--- config.mk ---
export PLATFORM = asap7
export DESIGN_NAME = trap_controller_flat
export DESIGN_NICKNAME = d
export VERILOG_FILES = /design/src/rtl/trap_pkg.sv /design/src/rtl/trap_controller_if.sv /design/src/rtl/trap_prio.sv /design/src/rtl/trap_controller.sv /design/src/flat_wrapper.sv
export SDC_FILE = /design/constraint.sdc
export NUM_CORES = 1
export LEC_CHECK = 0
export BUFFER_PORTS_ARGS = -buffer_cell BUFx2_ASAP7_75t_R
export CORE_MARGIN = 1
export CORE_UTILIZATION = 30
export CORNER = TC
export DETAILED_ROUTE_END_ITERATION = 8
export SLEW_MARGIN = 20
export SYNTH_ARGS = -nofsm -noshare
export SYNTH_HDL_FRONTEND = slang
export SYNTH_SLANG_ARGS = --single-unit
export TNS_END_PERCENT = 20
--- constraint.sdc ---
# times in ps, capacitances in fF
create_clock -name clk_i -period 710 [get_ports clk_i]
set_input_delay 71 -clock clk_i [delete_from_list [all_inputs] [get_ports clk_i]]
set_output_delay 71 -clock clk_i [all_outputs]
set_load 5 [all_outputs]
--- src/rtl/trap_pkg.sv ---
`default_nettype none
// ============================================================================
// Module      : trap_pkg
// Description : Shared constants and types for the machine-mode trap
//               sequencer. Holds the cause codes, mip bit positions,
//               mstatus field indices, mtvec modes and the FSM state type.
// Revision    : 1.0 - initial release
// ============================================================================
package trap_pkg;

    // Exception cause codes
    localparam logic [4:0] c_cause_inst_misaligned  = 5'd0;
    localparam logic [4:0] c_cause_illegal          = 5'd2;
    localparam logic [4:0] c_cause_ebreak           = 5'd3;
    localparam logic [4:0] c_cause_ecall            = 5'd11;
    localparam logic [4:0] c_cause_load_misaligned  = 5'd4;
    localparam logic [4:0] c_cause_store_misaligned = 5'd6;

    // Interrupt cause codes double as their mip/mie bit positions
    localparam int c_irq_sw_bit  = 3;
    localparam int c_irq_tim_bit = 7;
    localparam int c_irq_ext_bit = 11;

    // mstatus field indices
    localparam int c_mstatus_mie    = 3;
    localparam int c_mstatus_mpie   = 7;
    localparam int c_mstatus_mpp_lo = 11;
    localparam int c_mstatus_mpp_hi = 12;

    // mtvec mode field values
    localparam logic [1:0] c_mtvec_direct   = 2'b00;
    localparam logic [1:0] c_mtvec_vectored = 2'b01;

    typedef enum logic [1:0] {
        S_IDLE     = 2'd0,
        S_DRAIN    = 2'd1,
        S_WRITE    = 2'd2,
        S_REDIRECT = 2'd3
    } state_t;

    typedef struct packed {
        logic inst_misaligned;
        logic illegal;
        logic ebreak;
        logic ecall;
        logic load_misaligned;
        logic store_misaligned;
    } exc_flags_t;

    // Only address/encoding faults report a value in mtval
    function automatic logic cause_has_tval(input logic [4:0] code);
        return (code == c_cause_inst_misaligned) || (code == c_cause_illegal) ||
               (code == c_cause_load_misaligned) || (code == c_cause_store_misaligned);
    endfunction

endpackage
`default_nettype wire

--- src/rtl/trap_controller_if.sv ---
`default_nettype none
// ============================================================================
// Module      : trap_controller_if
// Description : Retire-stage / CSR side bundle of the trap sequencer.
//               master : retire stage + CSR file (drives *_i, reads *_o)
//               slave  : trap_controller
// Revision    : 1.0 - initial release
// ============================================================================
interface trap_controller_if #(
    parameter int XLEN = 32
);
    logic            valid_i;
    logic [XLEN-1:0] pc_i;
    logic [XLEN-1:0] badaddr_i;
    logic            e_inst_misaligned_i;
    logic            e_illegal_i;
    logic            e_ebreak_i;
    logic            e_ecall_i;
    logic            e_load_misaligned_i;
    logic            e_store_misaligned_i;
    logic            mret_i;
    logic            irq_ext_i;
    logic            irq_sw_i;
    logic            irq_tim_i;
    logic [XLEN-1:0] mie_i;
    logic [XLEN-1:0] mstatus_i;
    logic [XLEN-1:0] mtvec_i;
    logic [XLEN-1:0] mepc_i;
    logic            drained_i;
    logic            stall_o;
    logic            flush_o;
    logic            we_exc_o;
    logic [XLEN-1:0] mcause_o;
    logic [XLEN-1:0] mepc_o;
    logic [XLEN-1:0] mtval_o;
    logic [XLEN-1:0] mstatus_o;
    logic [XLEN-1:0] mip_o;
    logic            redirect_o;
    logic [XLEN-1:0] target_o;

    modport master (
        output valid_i, pc_i, badaddr_i, e_inst_misaligned_i, e_illegal_i,
               e_ebreak_i, e_ecall_i, e_load_misaligned_i, e_store_misaligned_i,
               mret_i, irq_ext_i, irq_sw_i, irq_tim_i, mie_i, mstatus_i,
               mtvec_i, mepc_i, drained_i,
        input  stall_o, flush_o, we_exc_o, mcause_o, mepc_o, mtval_o,
               mstatus_o, mip_o, redirect_o, target_o
    );

    modport slave (
        input  valid_i, pc_i, badaddr_i, e_inst_misaligned_i, e_illegal_i,
               e_ebreak_i, e_ecall_i, e_load_misaligned_i, e_store_misaligned_i,
               mret_i, irq_ext_i, irq_sw_i, irq_tim_i, mie_i, mstatus_i,
               mtvec_i, mepc_i, drained_i,
        output stall_o, flush_o, we_exc_o, mcause_o, mepc_o, mtval_o,
               mstatus_o, mip_o, redirect_o, target_o
    );
endinterface
`default_nettype wire

--- src/rtl/trap_prio.sv ---
`default_nettype none
// ============================================================================
// Module      : trap_prio
// Description : Combinational trap priority encoder. Exceptions always win;
//               interrupts are considered only when global MIE is set.
//   exc         : exception flags (already qualified by the caller)
//   irq_pending : {ext, sw, tim} pending-and-enabled interrupt bits
//   global_ie   : mstatus.MIE
//   take        : a trap must be taken
//   is_int      : the chosen trap is an interrupt
//   cause       : low cause code of the chosen trap
// Revision    : 1.0 - initial release
// ============================================================================
module trap_prio
    import trap_pkg::*;
(
    input  exc_flags_t exc,
    input  logic [2:0] irq_pending,
    input  logic       global_ie,
    output logic       take,
    output logic       is_int,
    output logic [4:0] cause
);

    always_comb begin
        take   = 1'b1;
        is_int = 1'b0;
        cause  = 5'd0;
        if (exc.inst_misaligned)       cause = c_cause_inst_misaligned;
        else if (exc.illegal)          cause = c_cause_illegal;
        else if (exc.ebreak)           cause = c_cause_ebreak;
        else if (exc.ecall)            cause = c_cause_ecall;
        else if (exc.load_misaligned)  cause = c_cause_load_misaligned;
        else if (exc.store_misaligned) cause = c_cause_store_misaligned;
        else if (global_ie && irq_pending[2]) begin
            is_int = 1'b1;
            cause  = 5'(c_irq_ext_bit);
        end else if (global_ie && irq_pending[1]) begin
            is_int = 1'b1;
            cause  = 5'(c_irq_sw_bit);
        end else if (global_ie && irq_pending[0]) begin
            is_int = 1'b1;
            cause  = 5'(c_irq_tim_bit);
        end else begin
            take = 1'b0;
        end
    end

endmodule
`default_nettype wire

--- src/rtl/trap_controller.sv ---
`default_nettype none
// ============================================================================
// Module      : trap_controller
// Description : Machine-mode trap entry / mret sequencer.
//               IDLE -> DRAIN (stall, flush on entry) -> WRITE (CSR strobe)
//               -> REDIRECT (one-cycle PC redirect) -> IDLE.
//   clk_i, rst_i : clock, synchronous active-high reset
//   bus          : retire-stage inputs, CSR values and CSR/redirect outputs
// Revision    : 1.0 - initial release
// ============================================================================
module trap_controller
    import trap_pkg::*;
#(
    parameter int XLEN        = 32,
    parameter bit VECTORED_EN = 1'b1
) (
    input  wire                clk_i,
    input  wire                rst_i,
    trap_controller_if.slave   bus
);

    state_t          r_state, w_next;
    logic            r_first_drain;
    logic            r_is_int;
    logic            r_is_mret;
    logic [4:0]      r_cause;
    logic [XLEN-1:0] r_epc;
    logic [XLEN-1:0] r_tval;

    logic [XLEN-1:0] w_mip;
    logic [2:0]      w_pend;
    logic            w_take, w_is_int, w_event;
    logic [4:0]      w_cause;
    exc_flags_t      w_exc;
    logic            w_vec_mode;
    logic [XLEN-1:0] w_base;
    logic            w_unused_mie;

    always_comb begin
        w_mip                = '0;
        w_mip[c_irq_ext_bit] = bus.irq_ext_i;
        w_mip[c_irq_sw_bit]  = bus.irq_sw_i;
        w_mip[c_irq_tim_bit] = bus.irq_tim_i;
    end

    assign w_pend = {bus.irq_ext_i & bus.mie_i[c_irq_ext_bit],
                     bus.irq_sw_i  & bus.mie_i[c_irq_sw_bit],
                     bus.irq_tim_i & bus.mie_i[c_irq_tim_bit]};
    assign w_unused_mie = ^bus.mie_i;

    assign w_exc = '{inst_misaligned:  bus.e_inst_misaligned_i,
                     illegal:          bus.e_illegal_i,
                     ebreak:           bus.e_ebreak_i,
                     ecall:            bus.e_ecall_i,
                     load_misaligned:  bus.e_load_misaligned_i,
                     store_misaligned: bus.e_store_misaligned_i};

    trap_prio u_prio (
        .exc         (w_exc),
        .irq_pending (w_pend),
        .global_ie   (bus.mstatus_i[c_mstatus_mie]),
        .take        (w_take),
        .is_int      (w_is_int),
        .cause       (w_cause)
    );

    assign w_base = {bus.mtvec_i[XLEN-1:2], 2'b00};

    generate
        if (VECTORED_EN) begin : g_vectored
            assign w_vec_mode = (bus.mtvec_i[1:0] == c_mtvec_vectored);
        end else begin : g_direct
            assign w_vec_mode = 1'b0;
        end
    endgenerate

    always_ff @(posedge clk_i) begin
        if (rst_i) begin
            r_state       <= S_IDLE;
            r_first_drain <= 1'b0;
            r_is_int      <= 1'b0;
            r_is_mret     <= 1'b0;
            r_cause       <= '0;
            r_epc         <= '0;
            r_tval        <= '0;
        end else begin
            r_state       <= w_next;
            r_first_drain <= w_event;
            if (w_event) begin
                r_is_mret <= !w_take;
                // mret leaves the trap record alone so WRITE echoes it
                if (w_take) begin
                    r_is_int <= w_is_int;
                    r_cause  <= w_cause;
                    r_epc    <= bus.pc_i;
                    r_tval   <= (!w_is_int && cause_has_tval(w_cause)) ? bus.badaddr_i : '0;
                end
            end
        end
    end

    always_comb begin
        w_next         = r_state;
        w_event        = 1'b0;
        bus.stall_o    = 1'b0;
        bus.flush_o    = 1'b0;
        bus.we_exc_o   = 1'b0;
        bus.mcause_o   = '0;
        bus.mepc_o     = '0;
        bus.mtval_o    = '0;
        bus.mstatus_o  = '0;
        bus.mip_o      = '0;
        bus.redirect_o = 1'b0;
        bus.target_o   = '0;
        case (r_state)
            S_IDLE: begin
                if (bus.valid_i && (w_take || bus.mret_i)) begin
                    w_event = 1'b1;
                    w_next  = S_DRAIN;
                end
            end
            S_DRAIN: begin
                bus.stall_o = 1'b1;
                bus.flush_o = r_first_drain;
                if (bus.drained_i) w_next = S_WRITE;
            end
            S_WRITE: begin
                bus.stall_o            = 1'b1;
                bus.we_exc_o           = 1'b1;
                bus.mip_o              = w_mip;
                bus.mcause_o[XLEN-1]   = r_is_int;
                bus.mcause_o[4:0]      = r_cause;
                bus.mtval_o            = r_tval;
                bus.mstatus_o          = bus.mstatus_i;
                if (r_is_mret) begin
                    bus.mepc_o                       = bus.mepc_i;
                    bus.mstatus_o[c_mstatus_mie]     = bus.mstatus_i[c_mstatus_mpie];
                    bus.mstatus_o[c_mstatus_mpie]    = 1'b1;
                end else begin
                    bus.mepc_o                       = r_epc;
                    bus.mstatus_o[c_mstatus_mpie]    = bus.mstatus_i[c_mstatus_mie];
                    bus.mstatus_o[c_mstatus_mie]     = 1'b0;
                    bus.mstatus_o[c_mstatus_mpp_hi:c_mstatus_mpp_lo] = 2'b11;
                end
                w_next = S_REDIRECT;
            end
            S_REDIRECT: begin
                bus.redirect_o = 1'b1;
                if (r_is_mret)                    bus.target_o = bus.mepc_i;
                else if (r_is_int && w_vec_mode)  bus.target_o = w_base + {{(XLEN-7){1'b0}}, r_cause, 2'b00};
                else                              bus.target_o = w_base;
                w_next = S_IDLE;
            end
            default: w_next = S_IDLE;
        endcase
    end

endmodule
`default_nettype wire

--- src/flat_wrapper.sv ---
// flat-port wrapper written by rule: the top's interface ports become plain ports
module trap_controller_flat import trap_pkg::*;
#(
    parameter int XLEN        = 32,
    parameter bit VECTORED_EN = 1'b1
)
  (clk_i, rst_i, bus_valid_i, bus_pc_i, bus_badaddr_i, bus_e_inst_misaligned_i, bus_e_illegal_i, bus_e_ebreak_i, bus_e_ecall_i, bus_e_load_misaligned_i, bus_e_store_misaligned_i, bus_mret_i, bus_irq_ext_i, bus_irq_sw_i, bus_irq_tim_i, bus_mie_i, bus_mstatus_i, bus_mtvec_i, bus_mepc_i, bus_drained_i, bus_stall_o, bus_flush_o, bus_we_exc_o, bus_mcause_o, bus_mepc_o, bus_mtval_o, bus_mstatus_o, bus_mip_o, bus_redirect_o, bus_target_o);
  trap_controller_if #(.XLEN(XLEN)) bus_i ();
  input  wire clk_i;
  input  wire rst_i;
  input wire logic [$bits(bus_i.valid_i)-1:0] bus_valid_i;
  input wire logic [$bits(bus_i.pc_i)-1:0] bus_pc_i;
  input wire logic [$bits(bus_i.badaddr_i)-1:0] bus_badaddr_i;
  input wire logic [$bits(bus_i.e_inst_misaligned_i)-1:0] bus_e_inst_misaligned_i;
  input wire logic [$bits(bus_i.e_illegal_i)-1:0] bus_e_illegal_i;
  input wire logic [$bits(bus_i.e_ebreak_i)-1:0] bus_e_ebreak_i;
  input wire logic [$bits(bus_i.e_ecall_i)-1:0] bus_e_ecall_i;
  input wire logic [$bits(bus_i.e_load_misaligned_i)-1:0] bus_e_load_misaligned_i;
  input wire logic [$bits(bus_i.e_store_misaligned_i)-1:0] bus_e_store_misaligned_i;
  input wire logic [$bits(bus_i.mret_i)-1:0] bus_mret_i;
  input wire logic [$bits(bus_i.irq_ext_i)-1:0] bus_irq_ext_i;
  input wire logic [$bits(bus_i.irq_sw_i)-1:0] bus_irq_sw_i;
  input wire logic [$bits(bus_i.irq_tim_i)-1:0] bus_irq_tim_i;
  input wire logic [$bits(bus_i.mie_i)-1:0] bus_mie_i;
  input wire logic [$bits(bus_i.mstatus_i)-1:0] bus_mstatus_i;
  input wire logic [$bits(bus_i.mtvec_i)-1:0] bus_mtvec_i;
  input wire logic [$bits(bus_i.mepc_i)-1:0] bus_mepc_i;
  input wire logic [$bits(bus_i.drained_i)-1:0] bus_drained_i;
  output wire logic [$bits(bus_i.stall_o)-1:0] bus_stall_o;
  output wire logic [$bits(bus_i.flush_o)-1:0] bus_flush_o;
  output wire logic [$bits(bus_i.we_exc_o)-1:0] bus_we_exc_o;
  output wire logic [$bits(bus_i.mcause_o)-1:0] bus_mcause_o;
  output wire logic [$bits(bus_i.mepc_o)-1:0] bus_mepc_o;
  output wire logic [$bits(bus_i.mtval_o)-1:0] bus_mtval_o;
  output wire logic [$bits(bus_i.mstatus_o)-1:0] bus_mstatus_o;
  output wire logic [$bits(bus_i.mip_o)-1:0] bus_mip_o;
  output wire logic [$bits(bus_i.redirect_o)-1:0] bus_redirect_o;
  output wire logic [$bits(bus_i.target_o)-1:0] bus_target_o;
  assign bus_i.valid_i = bus_valid_i;
  assign bus_i.pc_i = bus_pc_i;
  assign bus_i.badaddr_i = bus_badaddr_i;
  assign bus_i.e_inst_misaligned_i = bus_e_inst_misaligned_i;
  assign bus_i.e_illegal_i = bus_e_illegal_i;
  assign bus_i.e_ebreak_i = bus_e_ebreak_i;
  assign bus_i.e_ecall_i = bus_e_ecall_i;
  assign bus_i.e_load_misaligned_i = bus_e_load_misaligned_i;
  assign bus_i.e_store_misaligned_i = bus_e_store_misaligned_i;
  assign bus_i.mret_i = bus_mret_i;
  assign bus_i.irq_ext_i = bus_irq_ext_i;
  assign bus_i.irq_sw_i = bus_irq_sw_i;
  assign bus_i.irq_tim_i = bus_irq_tim_i;
  assign bus_i.mie_i = bus_mie_i;
  assign bus_i.mstatus_i = bus_mstatus_i;
  assign bus_i.mtvec_i = bus_mtvec_i;
  assign bus_i.mepc_i = bus_mepc_i;
  assign bus_i.drained_i = bus_drained_i;
  assign bus_stall_o = bus_i.stall_o;
  assign bus_flush_o = bus_i.flush_o;
  assign bus_we_exc_o = bus_i.we_exc_o;
  assign bus_mcause_o = bus_i.mcause_o;
  assign bus_mepc_o = bus_i.mepc_o;
  assign bus_mtval_o = bus_i.mtval_o;
  assign bus_mstatus_o = bus_i.mstatus_o;
  assign bus_mip_o = bus_i.mip_o;
  assign bus_redirect_o = bus_i.redirect_o;
  assign bus_target_o = bus_i.target_o;
  trap_controller #(.XLEN(XLEN), .VECTORED_EN(VECTORED_EN)) u_core (.clk_i(clk_i), .rst_i(rst_i), .bus(bus_i));
endmodule
# Word level (Yosys, flattened, before mapping)

Cells that the tools add are included.
Widths: inputs -> output; s select.

Register bits: 74
Output and inout bits: 196

$add $sub $neg: 1
Eq/ne operators: 9
Muxes and demuxes: 47
Bitwise logic cells: 3
Reduce and logical (&&, ||, !) cells: 17

Operators by type and width:

| operator           | count |
|---|---|
| $mux 32            | 8 |
| $add 32x7->32      | 1 |
| $mux 4             | 7 |
| $mux 1             | 24 |
| $mux 12            | 1 |
| $eq 4x3->1 const B | 2 |
| $pmux 2 s4         | 1 |
| $logic_and 1x1->1  | 6 |
| $mux 2             | 3 |
| $mux 3             | 2 |
| $logic_not 5->1    | 1 |
| $mux 5             | 1 |
| $eq 2x1->1 const B | 2 |
| $eq 2x2->1 const B | 2 |
| $eq 4x2->1 const B | 1 |
| $logic_or 1x1->1   | 4 |
| $reduce_and 2->1   | 2 |
| $and 1x1->1        | 3 |
| $logic_not 1->1    | 2 |
| $logic_not 2->1    | 1 |
| $ne 2x1->1 const B | 1 |
| $ne 2x2->1 const B | 1 |
| $reduce_or 2->1    | 1 |

# Logic depth before layout (Yosys ltp)

Gate-level depths: netlist (run 1).

Word-level depth: 17
Depth in mapped cells: 11
Depth with buffers taken out: 10

# By module

A second synthesis (run 1) with hierarchy kept.

Cell total of the unflattened synthesis: 775
Area, all modules: 86.182 µm²

By module, submodules not included:

| module          | times used | cells an instance | area an instance (µm²) | sequential area each (µm²) |
|---|---|---|---|---|
| trap_controller | 1          | 751               | 84.112                 | 21.578 |
| trap_prio       | 1          | 24                | 2.070                  | 0.000 |

# Worst setup path after synthesis (run 1)

OpenSTA, ideal clock, no wires.

Path kind: in2out
Start: in bus_mtvec_i[2]
End: out bus_target_o[30]
Arrival: 341.1 ps
Setup slack: 297.9 ps
Stages: 10
Path through: AND2x2 -> FAx1 -> INVx1 -> MAJx2 -> OA211x2 -> BUFx3 -> AND4x2 -> AND5x2 -> XOR2x1 -> OA21x2

Word-level cells in the longest chain between the ends: 4

Ends and longest elaborated chain:

| element         | line                   | source |
|---|---|---|
| start, declared | flat_wrapper.sv:26     | `input wire logic [$bits(bus_i.mtvec_i)-1:0] bus_mtvec_i;` |
| $add 32x7->32   | trap_controller.sv:150 | `else if (r_is_int && w_vec_mode) bus.target_o = w_base + {{(XLEN-7){1'b0}}, r_cause, 2'b00};` |
| $mux 32         | trap_controller.sv:150 |  |
| $mux 32         | trap_controller.sv:149 | `if (r_is_mret) bus.target_o = bus.mepc_i;` |
| $mux 32         | trap_controller.sv:115 | `case (r_state)` |
| end, declared   | flat_wrapper.sv:38     | `output wire logic [$bits(bus_i.target_o)-1:0] bus_target_o;` |

Every way passes these cells.

# Final worst setup path (run 1)

Start: reg u_core.r_cause[0]
End: out bus_target_o[30]

Word-level cells in the longest chain between the ends: 4

Ends and longest elaborated chain:

| element                | line                   | source |
|---|---|---|
| start, declared        | trap_controller.sv:26  | `logic [4:0] r_cause;` |
| start signal, assigned | trap_controller.sv:94  | `r_cause <= w_cause;` |
| $add 32x7->32          | trap_controller.sv:150 |  |
| $mux 32                | trap_controller.sv:150 |  |
| $mux 32                | trap_controller.sv:149 |  |
| $mux 32                | trap_controller.sv:115 |  |

Every way passes these cells.

==> impl_metrics.tcl, run 1 <==
set metrics [dict create \
    clk_transition_reported_paths_ps 30 \
    min-delay-start "bus_badaddr_i[12]" \
    cts_hold_buffers 0 \
    yosysSeqAreaShare_pct 26.45 \
    tightest_slew_ps 220.4 \
    drt_iter0_drc 129 \
    syn-instance-count 723 \
    clock-sinks 73 \
    wl_per_cell_um 2.260 \
    grt_max_degree 70 \
    synth-xor-area-share_pct 5.670 \
    ys_dominant_reg_cell "DFFHQNx1" \
    cts.htree.levels 3 \
    synth_simple_gate_area_share_pct 24.35 \
    grt_use_total_pct 8.649 \
    route.vias.total 7490 \
    setup_viol_count_final 0 \
    skew_ps 3.990 \
    nets 1200 \
    hpwl_um 1936 \
    synth_most_common_cell "BUFx2" \
    critical_path.startpoint_type "flip-flop" \
    fin_crit_sh_pct 72.15 \
    clockBufferDepth 2 \
    rr_startpoint "u_core.r_state[0]" \
    yosys_warnings 1 \
    slew_headroom_pct 31.13 \
    r2r-end "u_core.r_cause[3]" \
    ctsRootBufferMaster "BUFx4" \
    end_kind "output port" \
    die_height_um 18.38 \
    drc_errors 0 \
    irDropWorstVdd_mv 1.091 \
    final_max_slew_viol_count 0 \
    synth_comb_area_leader "compound AO/OA/AOI/OAI gates" \
    gp_congestion 0.5516 \
    power.leakage_nw 100.9 \
    r2r_cells 3 \
    design.core.area_um2 264.2 \
    grt_pass1_vias 6895 \
    crit_arrival_ps 441 \
    post_cts_resized 0 \
    netlist_area_um2 80.48 \
    syn_area_per_cell_um2 0.1113 \
    start_util_pct 30.46 \
    whs_endpoint "u_core.r_tval[12]" \
    synth_fa_ha_area_share_pct 0.4167 \
    synth_cell_types 38 \
    min_period_ps 512.3 \
    maxCapViolations 0 \
    numCtsBuffers 9 \
    fmax_mhz 1952 \
    synth_compound_area_share_pct 27.08 \
    area_growth_pct 29.26 \
    clkLatencyLatePin_ps 65 \
    crit_fanout 7 \
    drive_gt1_share_pct 52.81 \
    io_pins 402 \
    outcome "finished, final reports clean" \
    r2r_slack_ps 321 \
    synth_common_cells "BUFx2, AND3x1, INVx1, AND2x2, DFFHQNx1" \
    row_count 60 \
    p_per_area_mw_per_mm2 3522 \
    ys_top_cells_by_area "DFFHQNx1, BUFx2, AND3x1" \
    power.total_mw 0.3664 \
    antenna_left 0 \
    die_w_um 18.38 \
    die_area_um2 337.8 \
    worstSetupPathType "flip-flop to output port" \
    synth_top_area_share_pct 26.45 \
    hold_class "primary input to flip-flop" \
    grt.overflow.total 0 \
    hold-path-cell-count 2 \
    hold_violations 0 \
    vias_per_cell 6.699 \
    fill_cells 1445 \
    async_flop_share_pct 0 \
    grt_pass1_wl_um 3746 \
    drt-pass1-iter-count 4 \
    cp-startpoint "u_core.r_cause[0]" \
    finalSetupTns_ps 0 \
    routed_wirelength_um 2527 \
    cts_tree "done" \
    cts_setup_buffers 0 \
    diodes 0 \
    rsz0062_at_grt "no" \
    cp.required_ps 639 \
    portBuffers 316 \
    yosys_register_bits 73 \
    yosysTopAreaCell "DFFHQNx1" \
]
[worst max-delay path by stage]
stage	endpoint	slack [ps]	cells after the start
6_report	bus_target_o[30]	198	11
5_1_grt	bus_target_o[30]	179	11
4_1_cts	bus_target_o[30]	192	11
3_5_place_dp	bus_target_o[30]	251	11
3_3_place_gp	bus_target_o[30]	252	11
2_1_floorplan	bus_target_o[30]	298	10
[cells by family (layout without fill, tap and decap cells)]
kind of cell	Yosys count	after routing
buf+inv	205	425
fa+ha+maj	2	2
compound gates	201	201
simple gates	213	213
flops	73	73
other cells	1	56
xor+xnor	28	28
[layer usage]
layer  wire length (µm)  GRT usage (%)  vias up
M1                    -              -     2923
M2                  944          18.77     3755
M3                 1006          14.04      593
M4                  364          5.758      219
M5                  211          4.706        0
M6                    0              0        0
M7                    0              0        -
[state kept, by name, summed over array words and instances, names as in the netlist]
name                  count
u_core.r_is_mret          1
u_core.r_first_drain      1
u_core.r_tval            32
u_core.r_is_int           1
u_core.r_epc             32
u_core.r_cause            4
u_core.r_state            2
[metrics by stage]
stage	cell area [µm²]	setup slack (ps)	utilization, %	std cells	hold WS [ps]
finish	104.0	197.7	39.38	1118	22.92
global route	104.0	178.8	39.38	1118	16.45
CTS	103.7	192.4	39.27	1116	19.98
detailed placement	100.8	251.1	38.16	1100	63.14
global placement	100.8	252.3	38.16	1100	62.64
floorplan	82.89	297.9	-	778	61.66
[cells in the final DEF (no fill, tap or decap), types with 8 or more instances in the layout]
master / n
AND2x2: 84
AND3x1: 88
AND4x1: 9
AO21x1: 50
AO32x1: 57
AOI21x1: 13
BUFx2: 316
BUFx4: 9
DFFHQNx1: 71
INVx1: 83
NAND2x1: 9
OA211x2: 25
OA21x2: 37
OAI21x1: 14
TIELOx1: 56
XNOR2x2: 15
XOR2x2: 8
[critical path, stage by stage (launching register included)]
cell	delay, ps
DFFHQNx1	52
INVx1	21
AND2x2	27
FAx1	25
INVx1	17
MAJx2	24
OA211x2	38
AND4x2	52
AND5x2	45
XOR2x1	21
OA21x2	21
BUFx2	28
[area by class of cell]
class	count	area, µm²	share of cell area, %
Clock buffer	12	2.231	2.144
Tap cell	120	3.499	3.364
Tie cell	56	2.449	2.355
Inverter	87	3.864	3.714
Clock inverter	4	0.6998	0.6727
Timing Repair Buffer	322	23.68	22.76
Multi-Input combinational cell	444	46.29	44.50
Sequential cell	73	21.32	20.49
[where the power goes]
group | internal [mW] | total [mW] | switching [mW]
Combinational | 0.0445 | 0.106 | 0.0610
Sequential | 0.134 | 0.138 | 0.00393
Clock | 0.0691 | 0.123 | 0.0540
Total | 0.247 | 0.366 | 0.119
Note: power is estimated with default switching activity, not from simulation.
==> run 2: changes to the inputs <==
ABC_AREA = 1   (was default)
clock period = 430 ps   (was 710 ps; I/O delays follow)
==> run 2 against run 1 <==
  * Sequential power increased by 75%
  * Combinational power increased to 3.0 times the previous value
  * Register-to-register slack got worse by 200 ps
  * Global-route usage increased by 0.064 points
  * Non-clock buffer count increased by 70
  * Flip-flop and latch count unchanged
  * Cell area increased by 28%
  * Critical path type unchanged
  * Critical endpoint is now bus_target_o[13]
==> impl_metrics.tcl, run 2 <==
set metrics [dict create \
    path_buf_inv 3 \
    crit_fanout 6 \
    die_height_um 20.64 \
    most-common-layout-cells "BUFx2, AOI21x1, NAND2x1" \
    cp-startpoint "u_core.r_cause[1]" \
    rsz0062_at_grt "yes" \
    critical_path.startpoint_type "flip-flop" \
    syn-instance-count 942 \
    synth_cell_types 27 \
    fmax_mhz 2330 \
    gp_congestion 0.5949 \
    maxCapViolations 0 \
    drc_errors 0 \
    hold_violations 0 \
    grt_pass1_wl_um 4719 \
    skew_ps 3.324 \
    fin_crit_sh_pct 99.80 \
    ys_top_cells_by_area "DFFHQNx1, AOI21x1, NAND2x1" \
    final_max_slew_viol_count 0 \
    setup_viol_count_final 0 \
    tightest_slew_ps 200.7 \
    antenna_left 0 \
    path_cells "BUFx3, XNOR2x2, NAND2x2, OAI21x1, AOI21x1, NOR3x2, BUFx6f, OAI21x1, AO21x1, AOI21x1, BUFx3" \
    p_per_area_mw_per_mm2 5179 \
    synth_top_area_share_pct 20.42 \
    netlist_area_um2 104.2 \
    cpLargestDelayFamily "compound AO/OA/AOI/OAI gates" \
    start_util_pct 30.57 \
    setup_ws_ps 0.8467 \
    slew_headroom_pct 37.27 \
    drive_gt1_share_pct 41.82 \
    irDropWorstVdd_mv 2.021 \
    syn_area_per_cell_um2 0.1107 \
    cts_tree "done" \
    layout.cells.non_filler 1420 \
    combPwrFrac_pct 46.7 \
    synth_common_cells "AOI21x1, NAND2x1, BUFx2, AND3x1, INVx1" \
    mostFrequentLayoutCell "BUFx2" \
    p_sw_mw 0.2990 \
    clockBufferDepth 2 \
    die_w_um 20.64 \
    hpwl_um 2535 \
    numCtsBuffers 9 \
    power.leakage_nw 116.7 \
    die_area_um2 426.1 \
    top_regs "u_core.r_epc: 32 flops, u_core.r_tval: 32 flops, u_core.r_cause: 4 flops" \
    cts.htree.levels 3 \
    seqPwrFrac_pct 35.0 \
    p_int_mw 0.3905 \
    grt_use_total_pct 8.712 \
    cp.required_ps 387 \
    final_core_util_pct 39.05 \
    synth_most_common_cell "AOI21x1" \
    wl_m4_um 479 \
    clk_transition_reported_paths_ps 25 \
    min-delay-start "bus_valid_i" \
    clkLatencyLatePin_ps 64 \
    io_pins 402 \
    nets 1487 \
    slowest_stage "DFFHQNx1" \
    hold_class "primary input to flip-flop" \
    ctsRootBufferMaster "BUFx4" \
    design.core.area_um2 341.1 \
    finalSetupTns_ps 0 \
    dpl.cell_count 1348 \
    max_stage_delay_ps 65 \
    end_kind "output port" \
    vias_per_cell 6.504 \
    drt_iter0_drc 135 \
    yosysTopAreaCell "DFFHQNx1" \
    yosys_register_bits 73 \
    ys_dominant_reg_cell "DFFHQNx1" \
    pwr-share-clk_pct 18.2 \
    yosys_warnings 1 \
    yosysSeqAreaShare_pct 20.42 \
    grt.overflow.total 0 \
    drt-pass1-iter-count 5 \
    clock-sinks 73 \
    wl_m3_um 1413 \
    grt_pass1_vias 8797 \
    routed_wirelength_um 3152 \
    power.total_mw 0.6897 \
    grt_max_degree 73 \
    portBuffers 316 \
    rr_startpoint "u_core.r_state[0]" \
    route.vias.total 9236 \
    async_flop_share_pct 0 \
    crit_arrival_ps 386 \
    area_growth_pct 27.75 \
    diodes 0 \
    wl_m2_um 1132 \
    min_period_ps 429.2 \
    outcome "finished, final reports clean" \
    switching_share_pct 43.36 \
    dp_slack_ps 32.75 \
    wl_per_cell_um 2.220 \
    row_count 68 \
    worstSetupPathType "flip-flop to output port" \
]
## run 2: layer usage
metal	GRT usage, %	up-vias
M3	16.45	641
M4	5.846	164
M1	-	3651
M6	0	0
M5	2.128	2
M2	18.33	4778
M7	0	-
## run 2: power groups by stage
stage               clock (mW)  combinational, mW  sequential [mW]
global route             0.136              0.337            0.243
CTS                      0.129              0.320            0.243
floorplan                    0              0.254            0.249
finish                   0.126              0.322            0.242
detailed placement           0              0.311            0.252
global placement             0              0.310            0.252
## run 2: worst paths after layout
| check | end | slack [ps] | cells after the start |
|---|---|---|---|
| setup / recovery | bus_target_o[13] | 0.8 | 11 |
| setup reg to reg | u_core.r_tval[20] | 124 | 7 |
| hold / removal | u_core.r_state[0] | 12 | 4 |
| hold reg to reg | u_core.r_epc[11] | 52 | 1 |
## run 2: final cells by class
cell class / count / area (µm²)
fillers: 1785 / 207.9
multi-input cells: 664 / 70.35
repair buffers: 392 / 29.86
flip-flops and latches: 73 / 21.32
well taps: 136 / 3.966
inverters: 84 / 3.776
tie cells: 56 / 2.449
clock buffers: 9 / 0.9185
clock inverters: 6 / 0.5395
## run 2: logic make-up (layout without fill, tap and decap cells)
logic type | after synthesis | in the layout | share of synthesized area, %
AND/OR/NAND/NOR | 411 | 411 | 38.49
AO/OA/AOI/OAI | 239 | 239 | 26.28
buffers and inverters | 204 | 491 | 12.57
flip-flops | 73 | 73 | 20.42
XOR/XNOR | 13 | 13 | 2.000
adder cells (fa/ha/maj) | 1 | 1 | 0.1958
other | 1 | 56 | 0.04196
## run 2: per-stage QoR
step                      hold slack, ps  cell area, µm²
after floorplan                    50.00           106.7
after global placement             52.08           126.3
after detailed placement           52.46           126.3
after CTS                          10.38           132.0
after global routing               9.202           133.2
final                              12.42           133.2
## run 2: what timing repair did
action                                  CTS  global route
endpoints found under the setup margin   15            37
gates resized for setup                  12            15
pin swaps                                 9            15
hold buffers                             33             0
hold endpoints to repair                 33             0
setup buffers                            15             9
## run 2: worst min-delay path: cells and delay by family
family	cells	cell delay, ps
and+or+nand+nor	1	19
buffers and inverters	1	16
AOI/OAI and AO/OA	2	17
==> run 3: changes to the inputs <==
CAP_MARGIN = 20   (was default)
CORE_ASPECT_RATIO = 2   (was default)
CORE_UTILIZATION = 44   (was 30)
PLACE_DENSITY = 0.79   (was default)
==> run 3 against run 2 <==
  * Non-clock buffer count fell by 31
  * Setup slack improved by 4.6 ps
  * Cell area fell by 0.65%
  * Maximum frequency rose by 1.1%
  * Combinational power fell by 2%
  * Clock skew fell by 0.80 ps
  * Die area fell by 28%
  * Critical path type unchanged
  * Critical endpoint is now bus_target_o[11]
==> impl_metrics.tcl, run 3 (synthesized netlist as in run 2, its figures left out) <==
set metrics [dict create \
    outcome "finished, final reports clean" \
    route.vias.total 9151 \
    min-delay-start "bus_pc_i[24]" \
    tightest_slew_ps 192.6 \
    ctsRootBufferMaster "BUFx8" \
    final_max_slew_viol_count 0 \
    grt_use_total_pct 12.10 \
    fin_crit_sh_pct 98.74 \
    area_growth_pct 26.92 \
    mostFrequentLayoutCell "BUFx2" \
    p_per_area_mw_per_mm2 5645 \
    power.total_mw 0.7470 \
    diodes 0 \
    grt_pass1_vias 8963 \
    portBuffers 316 \
    clock-sinks 73 \
    crit_arrival_ps 382 \
    io_pins 402 \
    nets 1456 \
    cts_hold_buffers 0 \
    min_period_ps 424.6 \
    drive_gt1_share_pct 40.19 \
    design.core.area_um2 234.4 \
    grt_max_degree 69 \
    slew_headroom_pct 39.80 \
    worstSetupPathType "flip-flop to output port" \
    row_count 80 \
    clk_transition_reported_paths_ps 18 \
    end_kind "output port" \
    gp_congestion 0.5682 \
    irDropWorstVdd_mv 2.714 \
    top_regs "u_core.r_epc: 32 flops, u_core.r_tval: 32 flops, u_core.r_cause: 4 flops" \
    die_height_um 23.77 \
    hpwl_um 2571 \
    grt_pass1_wl_um 4632 \
    fill_cells 1331 \
    final_core_util_pct 56.44 \
    drt-pass1-iter-count 4 \
    setup_viol_count_final 0 \
    drt_iter0_drc 146 \
    whs_ps 7.455 \
    clkLatencyLatePin_ps 55 \
    power.leakage_nw 115.0 \
    cp-startpoint "u_core.r_cause[2]" \
    maxCapViolations 0 \
    wl_per_cell_um 2.178 \
    hold_violations 0 \
    cp.required_ps 387 \
    die_area_um2 306.2 \
    hold_class "primary input to flip-flop" \
    numCtsBuffers 9 \
    crit_fanout 5 \
    cts_tree "done" \
    rr_startpoint "u_core.r_state[0]" \
    cts.htree.levels 3 \
    rsz0062_at_grt "yes" \
    skew_ps 2.525 \
    grt.overflow.total 0 \
    fmax_mhz 2355 \
    drc_errors 0 \
    die_w_um 12.88 \
    finalSetupTns_ps 0 \
    routed_wirelength_um 3079 \
    clockBufferDepth 2 \
    start_util_pct 44.47 \
    most-common-layout-cells "BUFx2, AOI21x1, NAND2x1" \
    antenna_left 0 \
    vias_per_cell 6.472 \
    critical_path.startpoint_type "flip-flop" \
]
[run 3: cell types whose count changed in the layout (fill, tap and decap cells not counted), moves of 3 or more]
cell / before / now
NAND2x1: 110 / 113
BUFx8: 0 / 9
BUFx2: 334 / 312
NAND2x2: 5 / 2
BUFx4: 9 / 0
BUFx3: 51 / 44
[run 3: final timing paths]
path                       to  slack (ps)  depth (start not counted)
max          bus_target_o[11]           5                         10
min          u_core.r_epc[24]           7                          3
max reg2reg  u_core.r_epc[25]         129                          7
min reg2reg  u_core.r_epc[28]          52                          1
[run 3: per-stage QoR]
stage	cell area, µm²	setup WS, ps	instances
after floorplan	106.7	59.87	997
after global placement	127.7	46.36	1380
after detailed placement	127.7	43.66	1380
after CTS	130.7	-0.1636	1400
after global routing	132.3	-7.664	1414
final	132.3	5.429	1414
[run 3: final cells by class]
type                            count  area (µm²)  share of cell area [%]
Multi-Input combinational cell    664       70.23                   53.08
Clock inverter                      4      0.3937                  0.2975
Tie cell                           56       2.449                   1.851
Clock buffer                       12       2.100                   1.587
Timing Repair Buffer              361       27.38                   20.69
Tap cell                          160       4.666                   3.526
Inverter                           84       3.776                   2.854
Sequential cell                    73       21.32                   16.11
[run 3: layer usage]
metal | wire length [µm] | GRT usage [%] | share of wire (%)
M7 | 0 | 0 | 0
M6 | 0 | 0 | 0
M2 | 874 | 20.03 | 28
M3 | 1581 | 26.60 | 51
M4 | 405 | 6.644 | 13
M5 | 217 | 5.569 | 7.0
[run 3: critical path: stages, from the launching register on]
cell	delay, ps
DFFHQNx1	72
NOR2x1	33
AOI21x1	25
OAI21x1	24
NAND2x1	19
AOI21x1	23
NAND2x1	30
XNOR2x2	40
NAND2x1	14
AOI21x1	14
BUFx3	26
[run 3: repair_timing]
action,4_1_cts,5_1_grt
setup buffers,4,14
gates resized for setup,3,9
pin swaps,2,11
endpoints found under the setup margin,11,10
cloned,0,0
[run 3: report_power, final]
| group | switching [mW] | total (mW) | internal (mW) |
|---|---|---|---|
| logic | 0.204 | 0.317 | 0.113 |
| registers | 0.0128 | 0.244 | 0.232 |
| clock network | 0.0851 | 0.185 | 0.100 |
